<file path="src/rtl/multdiv_ctrl.sv">
// multdiv_ctrl: sequences the multi-cycle mul/div unit in execute.
// It issues the start pulse, stalls PC/FD/DX, bubbles XM and then presents the write.
//
// Ports:
//   clock, reset (async, active-low)
//   dx_is_mult, dx_is_div, dx_rd, dx_opB_zero : DX latch decode
//   md_ready, md_exception, md_result          : multdiv unit status
//   ctrl_MULT, ctrl_DIV                        : one-cycle start pulses
//   stall, xm_bubble, md_busy                  : pipeline control
//   md_wb_valid, md_wb_rd, md_wb_data          : one-cycle write into XM
//
// Optional feature: define MULTDIV_DIV0_FAST_EN to skip the unit for
// divide-by-zero and write r30 <- 5 directly.
module multdiv_ctrl #(
    parameter int MAX_CYCLES = 40
) (
    input  logic        clock,
    input  logic        reset,
    input  logic        dx_is_mult,
    input  logic        dx_is_div,
    input  logic [4:0]  dx_rd,
    input  logic        dx_opB_zero,
    input  logic        md_ready,
    input  logic        md_exception,
    input  logic [31:0] md_result,
    output logic        ctrl_MULT,
    output logic        ctrl_DIV,
    output logic        stall,
    output logic        xm_bubble,
    output logic        md_busy,
    output logic        md_wb_valid,
    output logic [4:0]  md_wb_rd,
    output logic [31:0] md_wb_data
);

    localparam int CW = (MAX_CYCLES > 1) ? $clog2(MAX_CYCLES) : 1;
    localparam logic [CW-1:0] LAST = CW'(MAX_CYCLES - 1);

    localparam logic [4:0]  EXC_RD    = 5'd30;
    localparam logic [31:0] EXC_MULT  = 32'd4;
    localparam logic [31:0] EXC_DIV   = 32'd5;
    localparam logic [31:0] EXC_TMOUT = 32'd6;

    typedef enum logic [1:0] {
        IDLE = 2'd0,
        BUSY = 2'd1,
        DONE = 2'd2
    } state_t;

    state_t        state_q, state_d;
    logic [CW-1:0] cnt_q, cnt_d;
    logic          op_div_q, op_div_d;
    logic [4:0]    rd_q, rd_d;
    logic [4:0]    wb_rd_q, wb_rd_d;
    logic [31:0]   wb_data_q, wb_data_d;

    // Gated by reset so that asserting reset silences the pulse path
    // even while a mul/div still sits in DX.
    logic start;
    assign start = (dx_is_mult | dx_is_div) & reset;

`ifdef MULTDIV_DIV0_FAST_EN
    logic div0_fast;
    assign div0_fast = dx_is_div & ~dx_is_mult & dx_opB_zero;
`else
    logic unused_opb;
    assign unused_opb = dx_opB_zero;
`endif

    always_ff @(posedge clock or negedge reset) begin
        if (!reset) begin
            state_q   <= IDLE;
            cnt_q     <= '0;
            op_div_q  <= 1'b0;
            rd_q      <= '0;
            wb_rd_q   <= '0;
            wb_data_q <= '0;
        end else begin
            state_q   <= state_d;
            cnt_q     <= cnt_d;
            op_div_q  <= op_div_d;
            rd_q      <= rd_d;
            wb_rd_q   <= wb_rd_d;
            wb_data_q <= wb_data_d;
        end
    end

    always_comb begin
        state_d     = state_q;
        cnt_d       = cnt_q;
        op_div_d    = op_div_q;
        rd_d        = rd_q;
        wb_rd_d     = wb_rd_q;
        wb_data_d   = wb_data_q;
        ctrl_MULT   = 1'b0;
        ctrl_DIV    = 1'b0;
        stall       = 1'b0;
        md_busy     = 1'b0;
        md_wb_valid = 1'b0;

        unique case (state_q)
            IDLE: begin
                if (start) begin
                    stall     = 1'b1;
                    ctrl_MULT = dx_is_mult;
                    ctrl_DIV  = dx_is_div & ~dx_is_mult;
                    op_div_d  = ~dx_is_mult;
                    rd_d      = dx_rd;
                    cnt_d     = '0;
                    state_d   = BUSY;
`ifdef MULTDIV_DIV0_FAST_EN
                    if (div0_fast) begin
                        ctrl_DIV  = 1'b0;
                        wb_rd_d   = EXC_RD;
                        wb_data_d = EXC_DIV;
                        state_d   = DONE;
                    end
`endif
                end
            end
            BUSY: begin
                stall   = 1'b1;
                md_busy = 1'b1;
                cnt_d   = cnt_q + CW'(1);
                // A ready in the last allowed cycle still wins over timeout.
                if (md_ready) begin
                    state_d = DONE;
                    if (md_exception) begin
                        wb_rd_d   = EXC_RD;
                        wb_data_d = op_div_q ? EXC_DIV : EXC_MULT;
                    end else begin
                        wb_rd_d   = rd_q;
                        wb_data_d = md_result;
                    end
                end else if (cnt_q == LAST) begin
                    state_d   = DONE;
                    wb_rd_d   = EXC_RD;
                    wb_data_d = EXC_TMOUT;
                end
            end
            DONE: begin
                md_busy     = 1'b1;
                md_wb_valid = 1'b1;
                state_d     = IDLE;
            end
            default: begin
                state_d = IDLE;
            end
        endcase
    end

    assign xm_bubble  = stall;
    assign md_wb_rd   = md_wb_valid ? wb_rd_q : 5'd0;
    assign md_wb_data = md_wb_valid ? wb_data_q : 32'd0;

endmodule
</file>
<file path="config.mk">
export PLATFORM = ihp-sg13g2
export DESIGN_NAME = multdiv_ctrl
export DESIGN_NICKNAME = d
export VERILOG_FILES = /design/src/rtl/multdiv_ctrl.sv
export SDC_FILE = /design/constraint.sdc
export NUM_CORES = 1
export LEC_CHECK = 0
export BUFFER_PORTS_ARGS = -buffer_cell sg13g2_buf_2
export CORE_ASPECT_RATIO = 1.2
export CORE_MARGIN = 30
export CORE_UTILIZATION = 46
export DETAILED_ROUTE_END_ITERATION = 10
export PLACE_DENSITY = 0.84
export SETUP_SLACK_MARGIN = 0.3
export SLEW_MARGIN = 20
export SYNTH_ARGS = -nofsm -noshare
export SYNTH_HDL_FRONTEND = slang
export SYNTH_SLANG_ARGS = --single-unit
</file>
<file path="constraint.sdc">
create_clock -name clock -period 1 [get_ports clock]
set_input_delay 0.2 -clock clock [delete_from_list [all_inputs] [get_ports clock]]
set_output_delay 0.2 -clock clock [all_outputs]
set_load 0.01 [all_outputs]
</file>
==> impl_metrics.csv, run 1 <==
group,metric,value,unit
cts,cts_hold_buf,0,
cts,clk_pin_slew,0.05,ns
worst_setup_path,cp_top_family,"buffers and inverters",
timing,max_slew.worst_pin.slew,0.223,ns
layout,final_cell_area,6360,sq um
timing,drv_slew,0,
worst_setup_path,start_kind,"flop",
power,p_per_area,1170,nW/um^2
worst_setup_path,arrival,0.94,ns
global_route,grt_pass1_vias,2163,
synthesis,yosysMostFrequentCell,"and2_1",
timing,fin_tns_setup,-6.26,ns
cts,clk_latency,0.23,ns
timing,layout_setup_ws,-0.140,ns
synthesis,synth_common_cells,"and2_1 (70), dfrbpq_1 (51), a21o_1 (32)",
cts,cts_sinks,51,
timing,grt_setup_unrepaired,"yes",
timing,period_share,1.14,
power,p_leak,0.246,uW
layout,fin_util,0.681,
detailed_routing,routed_via_density,5.16,
cts,cts_tree,"done",
synthesis,synth_mux_area_frac,0.0125,
synthesis,synthFlopType,"dfrbpq_1",
layout,final_nets,430,
status,status,"finished with violations",
timing,final-setup-viol-count,72,
synthesis,synth_warnings,1,
worst_setup_path,critical_path.slowest_cell,"dfrbpq_2",
timing,hold_viol,0,
cts,ctsLongestPathBuffers,2,
global_route,grtUsageTotal,0.0556,
global_route,metal2_usage,0.143,
placement,dp_hpwl,8.14,mm
detailed_routing,wl,10.5,mm
placement,post_dp_cell_area,5460,sq um
die,start_util,0.467,
die,pin_count,87,
synthesis,syn_area,4370,sq um
synthesis,yosys.area.top_type,"dfrbpq_1",
worst_setup_path,crit_fanout,3,
detailed_routing,dr.pass1.iters,4,
cts,htreeDepth,3,
worst_setup_path,path_buf_inv,3,
power,p_total,7410,uW
synthesis,syn_nets,281,
die,core,9350,sq um
die,rows,28,
power,peakVddDrop,9.09,mV
status,violations,"negative setup slack",
placement,place_congestion,0.537,
timing,fin_worst_skew,0.00857,ns
detailed_routing,num_vias,2012,
synthesis,yosys_register_bits,51,
detailed_routing,wl_per_cell,26.9,um
worst_setup_path,path_cells,"nor2b_2 > buf_2 > buf_2 > and2_1 > buf_2",
global_route,antenna_found_initial,0,
global_route,grt_util_metal3,0.0850,
cts,cts_buffers,9,
synthesis,synth_compound_area_frac,0.143,
placement,port_buffers,85,
run,maxCapViolCount,0,
die,tapcell.inserted,0,
synthesis,synthDistinctLibCells,25,
die,die_area,24800,sq um
worst_setup_path,crit_top_cell,"buf_2",
layout,diodes,0,
global_route,overflow,0,
worst_setup_path,slowest_delay,0.20,ns
synthesis,avgSynthCellArea,18.4,sq um
placement,place_ws,-0.0176,ns
global_route,grt_pass1_wl,15.4,mm
timing,max_freq,0.877,GHz
worst_setup_path,end_kind,"output port",
synthesis,synthSimpleGateAreaFrac,0.204,
die,fp.dieW,149,um
timing,period_needed,1.14,ns
synthesis,synth_top_area_share,0.572,
synthesis,syn_inst,237,
detailed_routing,route.detailed.drc,0,
layout,syn_to_final_growth,45.7,%
synthesis,yosysSeqAreaShare,0.572,
timing,drv_fanout,0,
global_route,grt_max_degree,9,
timing,relSlewSlack,0.911,
synthesis,synth-xor-area-share,0.00332,
detailed_routing,drtIter0Drc,82,
die,die_y,167,um
min_path,hold_class,"primary input to flop",
layout,drive_gt1_frac,0.410,
worst_setup_path,crit_type,"flop to output port",
worst_setup_path,r2r_setup_slack,-0.09,ns
worst_setup_path,worstPathRequired,0.80,ns
synthesis,synth_comb_area_leader,"simple AND/OR/NAND/NOR gates",
synthesis,synth.area.top_cells,"dfrbpq_1 (57%), and2_1 (15%), a21o_1 (9.3%)",
global_route,busiest_layer,"Metal2",
global_route,use_metal4,0,
cts,cts-root-buf,"buf_4",
detailed_routing,ant_nets,0,
worst register-to-register path: stages, from the launching register on:
cell      delay, ns
dfrbpq_2       0.21
buf_8          0.08
buf_8          0.07
nand3b_1       0.12
nor2_2         0.13
buf_8          0.12
buf_16         0.08
and2_1         0.08
a21o_1         0.08
layout by cell type, fill, tap and decap left out, types with 2 or more instances in the layout:
cell type	synthesis	final
buf_2	2	90
and2_1	70	70
dfrbpq_1	51	46
buf_8	5	33
a21o_1	32	32
buf_1	6	24
inv_1	17	19
buf_4	1	12
o21ai_1	11	11
a22oi_1	5	5
dfrbpq_2	0	5
a21oi_2	0	4
nand2_1	8	4
nand2_2	0	4
nor2_1	3	3
a21oi_1	7	3
or3_1	3	3
mux2_1	3	3
buf_16	0	3
nand2b_1	3	2
nor3_2	1	2
per-stage QoR:
| stage | hold slack (ns) | std cells |
|---|---|---|
| after floorplan | 0.267 | 237 |
| after global placement | 0.278 | 352 |
| after detailed placement | 0.286 | 352 |
| after CTS | 0.118 | 383 |
| after global routing | 0.111 | 390 |
| final | 0.126 | 390 |
final timing paths:
kind | cells after the start | startpoint | to
max in group asynchronous | 4 | reset | wb_data_q[17]
min in group asynchronous | 2 | reset | cnt_q[2]
hold / removal | 3 | dx_rd[4] | rd_q[4]
setup reg to reg | 8 | state_q[0] | wb_data_q[25]
setup / recovery | 5 | state_q[1] | md_wb_data[1]
hold reg to reg | 2 | wb_data_q[2] | wb_data_q[2]
what timing repair did:
action,4_1_cts,5_1_grt
setup endpoints to repair,94,94
cloned,0,0
pin swaps,16,21
setup buffers,16,7
gates resized for setup,47,17
layout make-up:
cell class / instances / area, sq um
timing repair buffer: 152 / 1940
sequential: 51 / 2510
inverter: 17 / 112
fill: 447 / 2990
clock buffer: 10 / 138
clock inverter: 5 / 27.2
multi-input combinational: 155 / 1630
state kept, by name, summed over array words and instances (netlist names):
name and count:
wb_rd_q 5, rd_q 5, op_div_q 1, state_q 2
cnt_q 6, wb_data_q 32
kinds of logic after synthesis:
kind of cell,after synthesis
AOI/OAI and AO/OA,55
xor gates and xnor gates,1
buffers and inverters,31
DFF,51
muxes,3
and+or+nand+nor,96
metal layers:
layer | vias up | routed length (um)
Metal5 | - | 0
Metal1 | 1117 | -
Metal3 | 9 | 4340
Metal2 | 886 | 6120
Metal4 | 0 | 25
power by group:
group	total [uW]	internal (uW)	switching, uW
clock	800	358	442
sequential	4190	3930	260
combinational	2420	1480	941
No activity file was read; power rests on OpenSTA's default activity.
==> run 2, diff against run 1 <==
--- a/config.mk
+++ b/config.mk
@@ -5,12 +5,13 @@
 export SDC_FILE = /design/constraint.sdc
 export NUM_CORES = 1
 export LEC_CHECK = 0
-export BUFFER_PORTS_ARGS = -buffer_cell sg13g2_buf_2
+export ABC_AREA = 1
 export CORE_ASPECT_RATIO = 1.2
 export CORE_MARGIN = 30
-export CORE_UTILIZATION = 46
+export CORE_UTILIZATION = 50
 export DETAILED_ROUTE_END_ITERATION = 10
-export PLACE_DENSITY = 0.84
+export DONT_BUFFER_PORTS = 1
+export PLACE_DENSITY = 0.77
 export SETUP_SLACK_MARGIN = 0.3
 export SLEW_MARGIN = 20
 export SYNTH_ARGS = -nofsm -noshare
==> run 2 against run 1 <==
Effect of this change:
- first-iteration DRC count up 51%
- critical path depth up 1
- highest routed layer is now Metal5
- the run still ends with negative setup slack unresolved
- sequential share of layout area up 2.4 points
==> impl_metrics.csv, run 2 <==
group,metric,value,unit
timing,period_share,1.10,
global_route,grt_max_degree,53,
detailed_routing,wl_metal4,384,um
layout,finalNonFillerCells,364,
detailed_routing,dr_wl_metal3,4.55,mm
placement,port_buffers,0,
power,power.internal,5170,uW
placement,dp_cells,312,
worst_setup_path,crit_fanout,7,
layout,fill_cells,425,
timing,max_freq,0.907,GHz
die,die_area,24500,sq um
power,p_clk_frac,0.126,
die,fp.dieW,148,um
detailed_routing,wl_per_cell,30.3,um
global_route,grt_pass1_vias,2235,
layout,drive_gt1_frac,0.426,
die,pin_count,87,
synthesis,synthFlopType,"dfrbpq_1",
timing,relSlewSlack,0.920,
placement,place_congestion,0.555,
cts,ctsLongestPathBuffers,2,
detailed_routing,drtIter0Drc,124,
timing,period_needed,1.10,ns
power,sw_frac_of_total,0.212,
global_route,grtUsageTotal,0.0623,
layout,final_cell_mix,"nand2_1 (59), dfrbpq_1 (46), nor2b_2 (35)",
global_route,overflow,0,
cts,clk_latency,0.24,ns
layout,largest_register_ffs,32,
timing,drv_slew,0,
cts,cts_tree,"done",
run,maxCapViolCount,0,
layout,syn_to_final_growth,29.3,%
cts,cts_buffers,9,
timing,layout_setup_ws,-0.103,ns
detailed_routing,routed_via_density,6.16,
cts,htreeDepth,3,
synthesis,synth.area.top_cells,"dfrbpq_1 (54%), nand2_1 (11%), nor2b_1 (7.4%)",
die,die_y,166,um
cts,clk_pin_slew,0.05,ns
synthesis,synth_warnings,1,
status,violations,"negative setup slack",
synthesis,synth_top_area_share,0.539,
power,peakVddDrop,13.6,mV
worst_setup_path,reg2regPathDepth,10,
synthesis,avgSynthCellArea,15.6,sq um
detailed_routing,ant_nets,0,
placement,post_dp_cell_area,4950,sq um
synthesis,syn_inst,297,
die,tapcell.inserted,0,
synthesis,yosysSeqAreaShare,0.539,
synthesis,syn_nets,341,
worst_setup_path,start_kind,"flop",
die,start_util,0.520,
detailed_routing,metal2_length,6.10,mm
detailed_routing,dr.pass1.iters,4,
power,switching_power,1390,uW
die,core,8920,sq um
placement,dp_hpwl,7.92,mm
layout,regMostFlops,"wb_data_q",
power,p_leak,0.234,uW
global_route,antenna_found_initial,0,
worst_setup_path,worstPathRequired,0.80,ns
timing,grt_setup_unrepaired,"yes",
status,status,"finished with violations",
layout,final_nets,403,
power,combPwrFrac,0.277,
synthesis,syn_area,4640,sq um
layout,diodes,0,
synthesis,yosys_register_bits,51,
timing,hold_viol,0,
global_route,grt_pass1_wl,16.4,mm
placement,place_ws,0.0161,ns
power,p_per_area,1090,nW/um^2
timing,final-setup-viol-count,49,
timing,fin_worst_skew,0.00488,ns
timing,drv_fanout,0,
worst_setup_path,end_kind,"output port",
die,rows,27,
min_path,hold_class,"primary input to asynchronous set/reset pin",
timing,fin_tns_setup,-2.92,ns
worst_setup_path,arrival,0.90,ns
detailed_routing,num_vias,2244,
synthesis,synth_common_cells,"nand2_1 (70), dfrbpq_1 (51), nor2b_1 (38)",
timing,max_slew.worst_pin.slew,0.202,ns
power,seqPwrFrac,0.597,
detailed_routing,wl,11.0,mm
layout,reg_top3,"wb_data_q x32, cnt_q x6",
cts,cts_sinks,51,
synthesis,synthDistinctLibCells,19,
worst_setup_path,crit_type,"flop to output port",
layout,final_common_cell,"nand2_1",
layout,final_cell_area,6000,sq um
synthesis,yosys.area.top_type,"dfrbpq_1",
synthesis,yosysMostFrequentCell,"nand2_1",
detailed_routing,route.detailed.drc,0,
cts,cts-root-buf,"buf_4",
cts,cts_hold_buf,0,
[run 2: cell types whose count changed in the layout (fill, tap and decap cells not counted), sizes merged, moves of 29 or more]
cell and change:
buf -80, nor2b +36, a21o -30, nand2 +84
and2 -70, nand4 +29
[run 2: cells by family after synthesis]
family                 share of synthesized area
buffers and inverters                     0.0630
and+or+nand+nor                            0.367
DFF                                        0.539
AOI/OAI and AO/OA                         0.0270
muxes                                    0.00391
[run 2: layout make-up]
| cell class | count | area, sq um | share of cell area |
|---|---|---|---|
| clock buffer | 11 | 145 | 0.0242 |
| clock inverter | 5 | 27.2 | 0.00454 |
| inverter | 18 | 123 | 0.0206 |
| multi-input combinational | 208 | 2060 | 0.344 |
| sequential | 51 | 2510 | 0.418 |
| timing repair buffer | 71 | 1130 | 0.189 |
[run 2: worst max-delay path, stage by stage (launching register included)]
cell	delay [ns]
dfrbpq_2	0.23
inv_4	0.03
nor2_2	0.08
inv_4	0.06
buf_8	0.09
buf_4	0.09
nor2b_2	0.09
[run 2: metal layers]
| layer | global-route usage | share of wire | vias up |
|---|---|---|---|
| Metal1 | - | - | 1132 |
| Metal2 | 0.170 | 0.55 | 1043 |
| Metal3 | 0.0881 | 0.41 | 67 |
| Metal4 | 0.00114 | 0.035 | 2 |
| Metal5 | 0 | 0.0010 | - |
[run 2: what timing repair did]
item / in CTS / in global routing
setup endpoints to repair: 94 / 94
resized for setup: 78 / 17
pin swaps: 8 / 15
setup buffers: 30 / 6
[run 2: per-stage QoR]
| step | util | total power [uW] | hold WS [ns] |
|---|---|---|---|
| 5_1_grt | 0.673 | 6830 | 0.0322 |
| 6_report | 0.673 | 6560 | 0.0585 |
| 3_5_place_dp | 0.556 | 5190 | 0.280 |
| 2_1_floorplan | - | 5020 | 0.263 |
| 4_1_cts | 0.655 | 6450 | 0.0501 |
| 3_3_place_gp | 0.556 | 5140 | 0.274 |
[run 2: path summary, 6_finish.rpt]
kind	start	to	slack, ns
worst min register to register	wb_data_q[26]	wb_data_q[26]	0.29
worst max register to register	state_q[1]	wb_rd_q[3]	-0.01
worst max-delay path	state_q[1]	md_wb_data[17]	-0.10
max in group asynchronous	reset	wb_data_q[19]	0.90
worst min-delay path	reset	rd_q[4]	0.06
min in group clock	dx_rd[2]	rd_q[2]	0.06
[run 2: power groups by stage]
| stage | Sequential (uW) | Combinational (uW) | Clock (uW) |
|---|---|---|---|
| detailed placement | 3950 | 1250 | 0 |
| finish | 3920 | 1810 | 829 |
| floorplan | 3880 | 1140 | 0 |
| global placement | 3920 | 1210 | 0 |
| CTS | 3910 | 1700 | 844 |
| global route | 3950 | 1950 | 929 |
==> run 3, diff against run 2 <==
--- a/config.mk
+++ b/config.mk
@@ -8,11 +8,12 @@
 export ABC_AREA = 1
 export CORE_ASPECT_RATIO = 1.2
 export CORE_MARGIN = 30
-export CORE_UTILIZATION = 50
+export CORE_UTILIZATION = 56
 export DETAILED_ROUTE_END_ITERATION = 10
 export DONT_BUFFER_PORTS = 1
-export PLACE_DENSITY = 0.77
+export PLACE_DENSITY = 0.85
 export SETUP_SLACK_MARGIN = 0.3
+export SKIP_LAST_GASP = 1
 export SLEW_MARGIN = 20
 export SYNTH_ARGS = -nofsm -noshare
 export SYNTH_HDL_FRONTEND = slang
==> run 3 against run 2 <==
Effect of this change:
- via count fell by 8.1%
- worst setup slack improved by 0.057 ns
- clock power fell by 2%
- highest routed layer is now Metal4
- wire length fell by 5.9%
- flip-flop and latch count did not move
- core utilization rose by 0.86 points
- first-iteration DRC count fell by 8.1%
- clock skew rose by 0.0026 ns
- the run still ends with negative setup slack unresolved
==> impl_metrics.csv, run 3 (synthesis gave the netlist of run 2 again) <==
group,metric,value,unit
status,status,"finished with violations",
status,violations,"negative setup slack",
layout,fill_cells,374,
placement,place_congestion,0.525,
timing,fin_worst_skew,0.00745,ns
detailed_routing,wl,10.4,mm
timing,period_share,1.05,
die,fp.dieW,143,um
timing,final-setup-viol-count,38,
power,p_per_area,1130,nW/um^2
die,tapcell.inserted,0,
layout,final_cell_mix,"nand2_1 (66), dfrbpq_1 (48), nor2b_2 (38)",
global_route,metal2_usage,0.166,
detailed_routing,dr_wl_metal3,4.15,mm
layout,fin_util,0.681,
placement,port_buffers,0,
timing,grt_setup_unrepaired,"yes",
detailed_routing,wl_per_cell,31.1,um
run,maxCapViolCount,0,
die,die_y,160,um
cts,clk_pin_slew,0.05,ns
cts,cts_tree,"done",
global_route,overflow,0,
power,p_total,6270,uW
min_path,hold_class,"primary input to flop",
layout,seq_area,2500,sq um
layout,diodes,0,
layout,finalNonFillerCells,334,
global_route,use_metal4,0,
worst_setup_path,crit_type,"flop to output port",
global_route,grt_max_degree,53,
timing,max_slew.worst_pin.slew,0.198,ns
die,die_area,22800,sq um
worst_setup_path,end_kind,"output port",
layout,drive_gt1_frac,0.350,
global_route,grtUsageTotal,0.0604,
die,rows,26,
global_route,busiest_layer,"Metal2",
cts,cts_sinks,51,
detailed_routing,num_vias,2063,
global_route,grt_pass1_vias,2030,
timing,period_needed,1.05,ns
worst_setup_path,crit_fanout,8,
detailed_routing,ant_nets,0,
detailed_routing,route.detailed.drc,0,
detailed_routing,dr.pass1.iters,4,
layout,final_nets,373,
worst_setup_path,worstPathRequired,0.80,ns
cts,htreeDepth,3,
detailed_routing,wl_metal4,436,um
global_route,grt_pass1_wl,14.7,mm
die,pin_count,87,
timing,relSlewSlack,0.921,
placement,dp_cells,306,
layout,syn_to_final_growth,19.2,%
detailed_routing,routed_via_density,6.18,
timing,drv_fanout,0,
power,p_leak,0.203,uW
layout,largest_register_ffs,32,
layout,regMostFlops,"wb_data_q",
layout,reg_top3,"wb_data_q x32, cnt_q x6",
worst_setup_path,arrival,0.85,ns
cts,ctsLongestPathBuffers,2,
layout,final_common_cell,"nand2_1",
detailed_routing,metal2_length,5.80,mm
die,core,8110,sq um
layout,multi_input_area,2030,sq um
timing,max_freq,0.956,GHz
cts,clk_latency,0.23,ns
placement,dp_hpwl,7.84,mm
power,peakVddDrop,11.3,mV
cts,cts_buffers,9,
global_route,grt_util_metal3,0.0837,
cts,cts-root-buf,"buf_4",
timing,layout_setup_ws,-0.0463,ns
worst_setup_path,start_kind,"flop",
timing,hold_viol,0,
timing,fin_tns_setup,-0.897,ns
detailed_routing,drtIter0Drc,114,
global_route,antenna_found_initial,0,
die,start_util,0.572,
timing,drv_slew,0,
-- run 3: changes by cell type in the layout (fill, tap and decap cells not counted), sizes merged --
cell and change:
buf -30
-- run 3: area by class of cell --
cell class / instances / share of cell area
Sequential cell: 51 / 0.453
Clock inverter: 5 / 0.00492
Timing Repair Buffer: 41 / 0.127
Clock buffer: 11 / 0.0263
Inverter: 18 / 0.0210
Multi-Input combinational cell: 208 / 0.368
-- run 3: through the flow --
step	hold WS (ns)	cell area, sq um	setup WS (ns)
2_1_floorplan	0.263	5000	0.102
3_3_place_gp	0.275	4850	0.0535
3_5_place_dp	0.276	4850	0.0146
4_1_cts	0.0538	5270	-0.0507
5_1_grt	0.0317	5530	-0.125
6_report	0.0625	5530	-0.0463
-- run 3: metal layers --
layer | vias to the layer above | part of all wire
Metal2 | 943 | 0.56
Metal1 | 1073 | -
Metal3 | 47 | 0.40
Metal5 | - | 0
Metal4 | 0 | 0.042
-- run 3: worst paths after layout --
kind,start,endpoint,slack [ns],cells after the start
max reg2reg,state_q[1],wb_data_q[25],0.04,9
min reg2reg,wb_data_q[4],wb_data_q[4],0.29,2
max,state_q[1],md_wb_data[1],-0.05,5
min in group asynchronous,reset,rd_q[4],0.07,0
min,dx_rd[3],rd_q[3],0.06,2
max in group asynchronous,reset,wb_data_q[26],0.89,0
-- run 3: repair_timing --
item                       4_1_cts  5_1_grt
pin swaps                        5        6
setup endpoints to repair       94       94
hold buffers                     0        0
setup buffers                    7        5
resized for setup               38       22
-- run 3: report_power, final --
group          switching [uW]  internal, uW
Sequential                225          3680
Clock                     445           369
Combinational             622           931
-- run 3: worst max-delay path: stages (launching register included) --
cell and delay [ns]:
dfrbpq_2 0.21, inv_4 0.03, nor2_2 0.08, inv_4 0.09, buf_8 0.11, nor2b_2 0.10
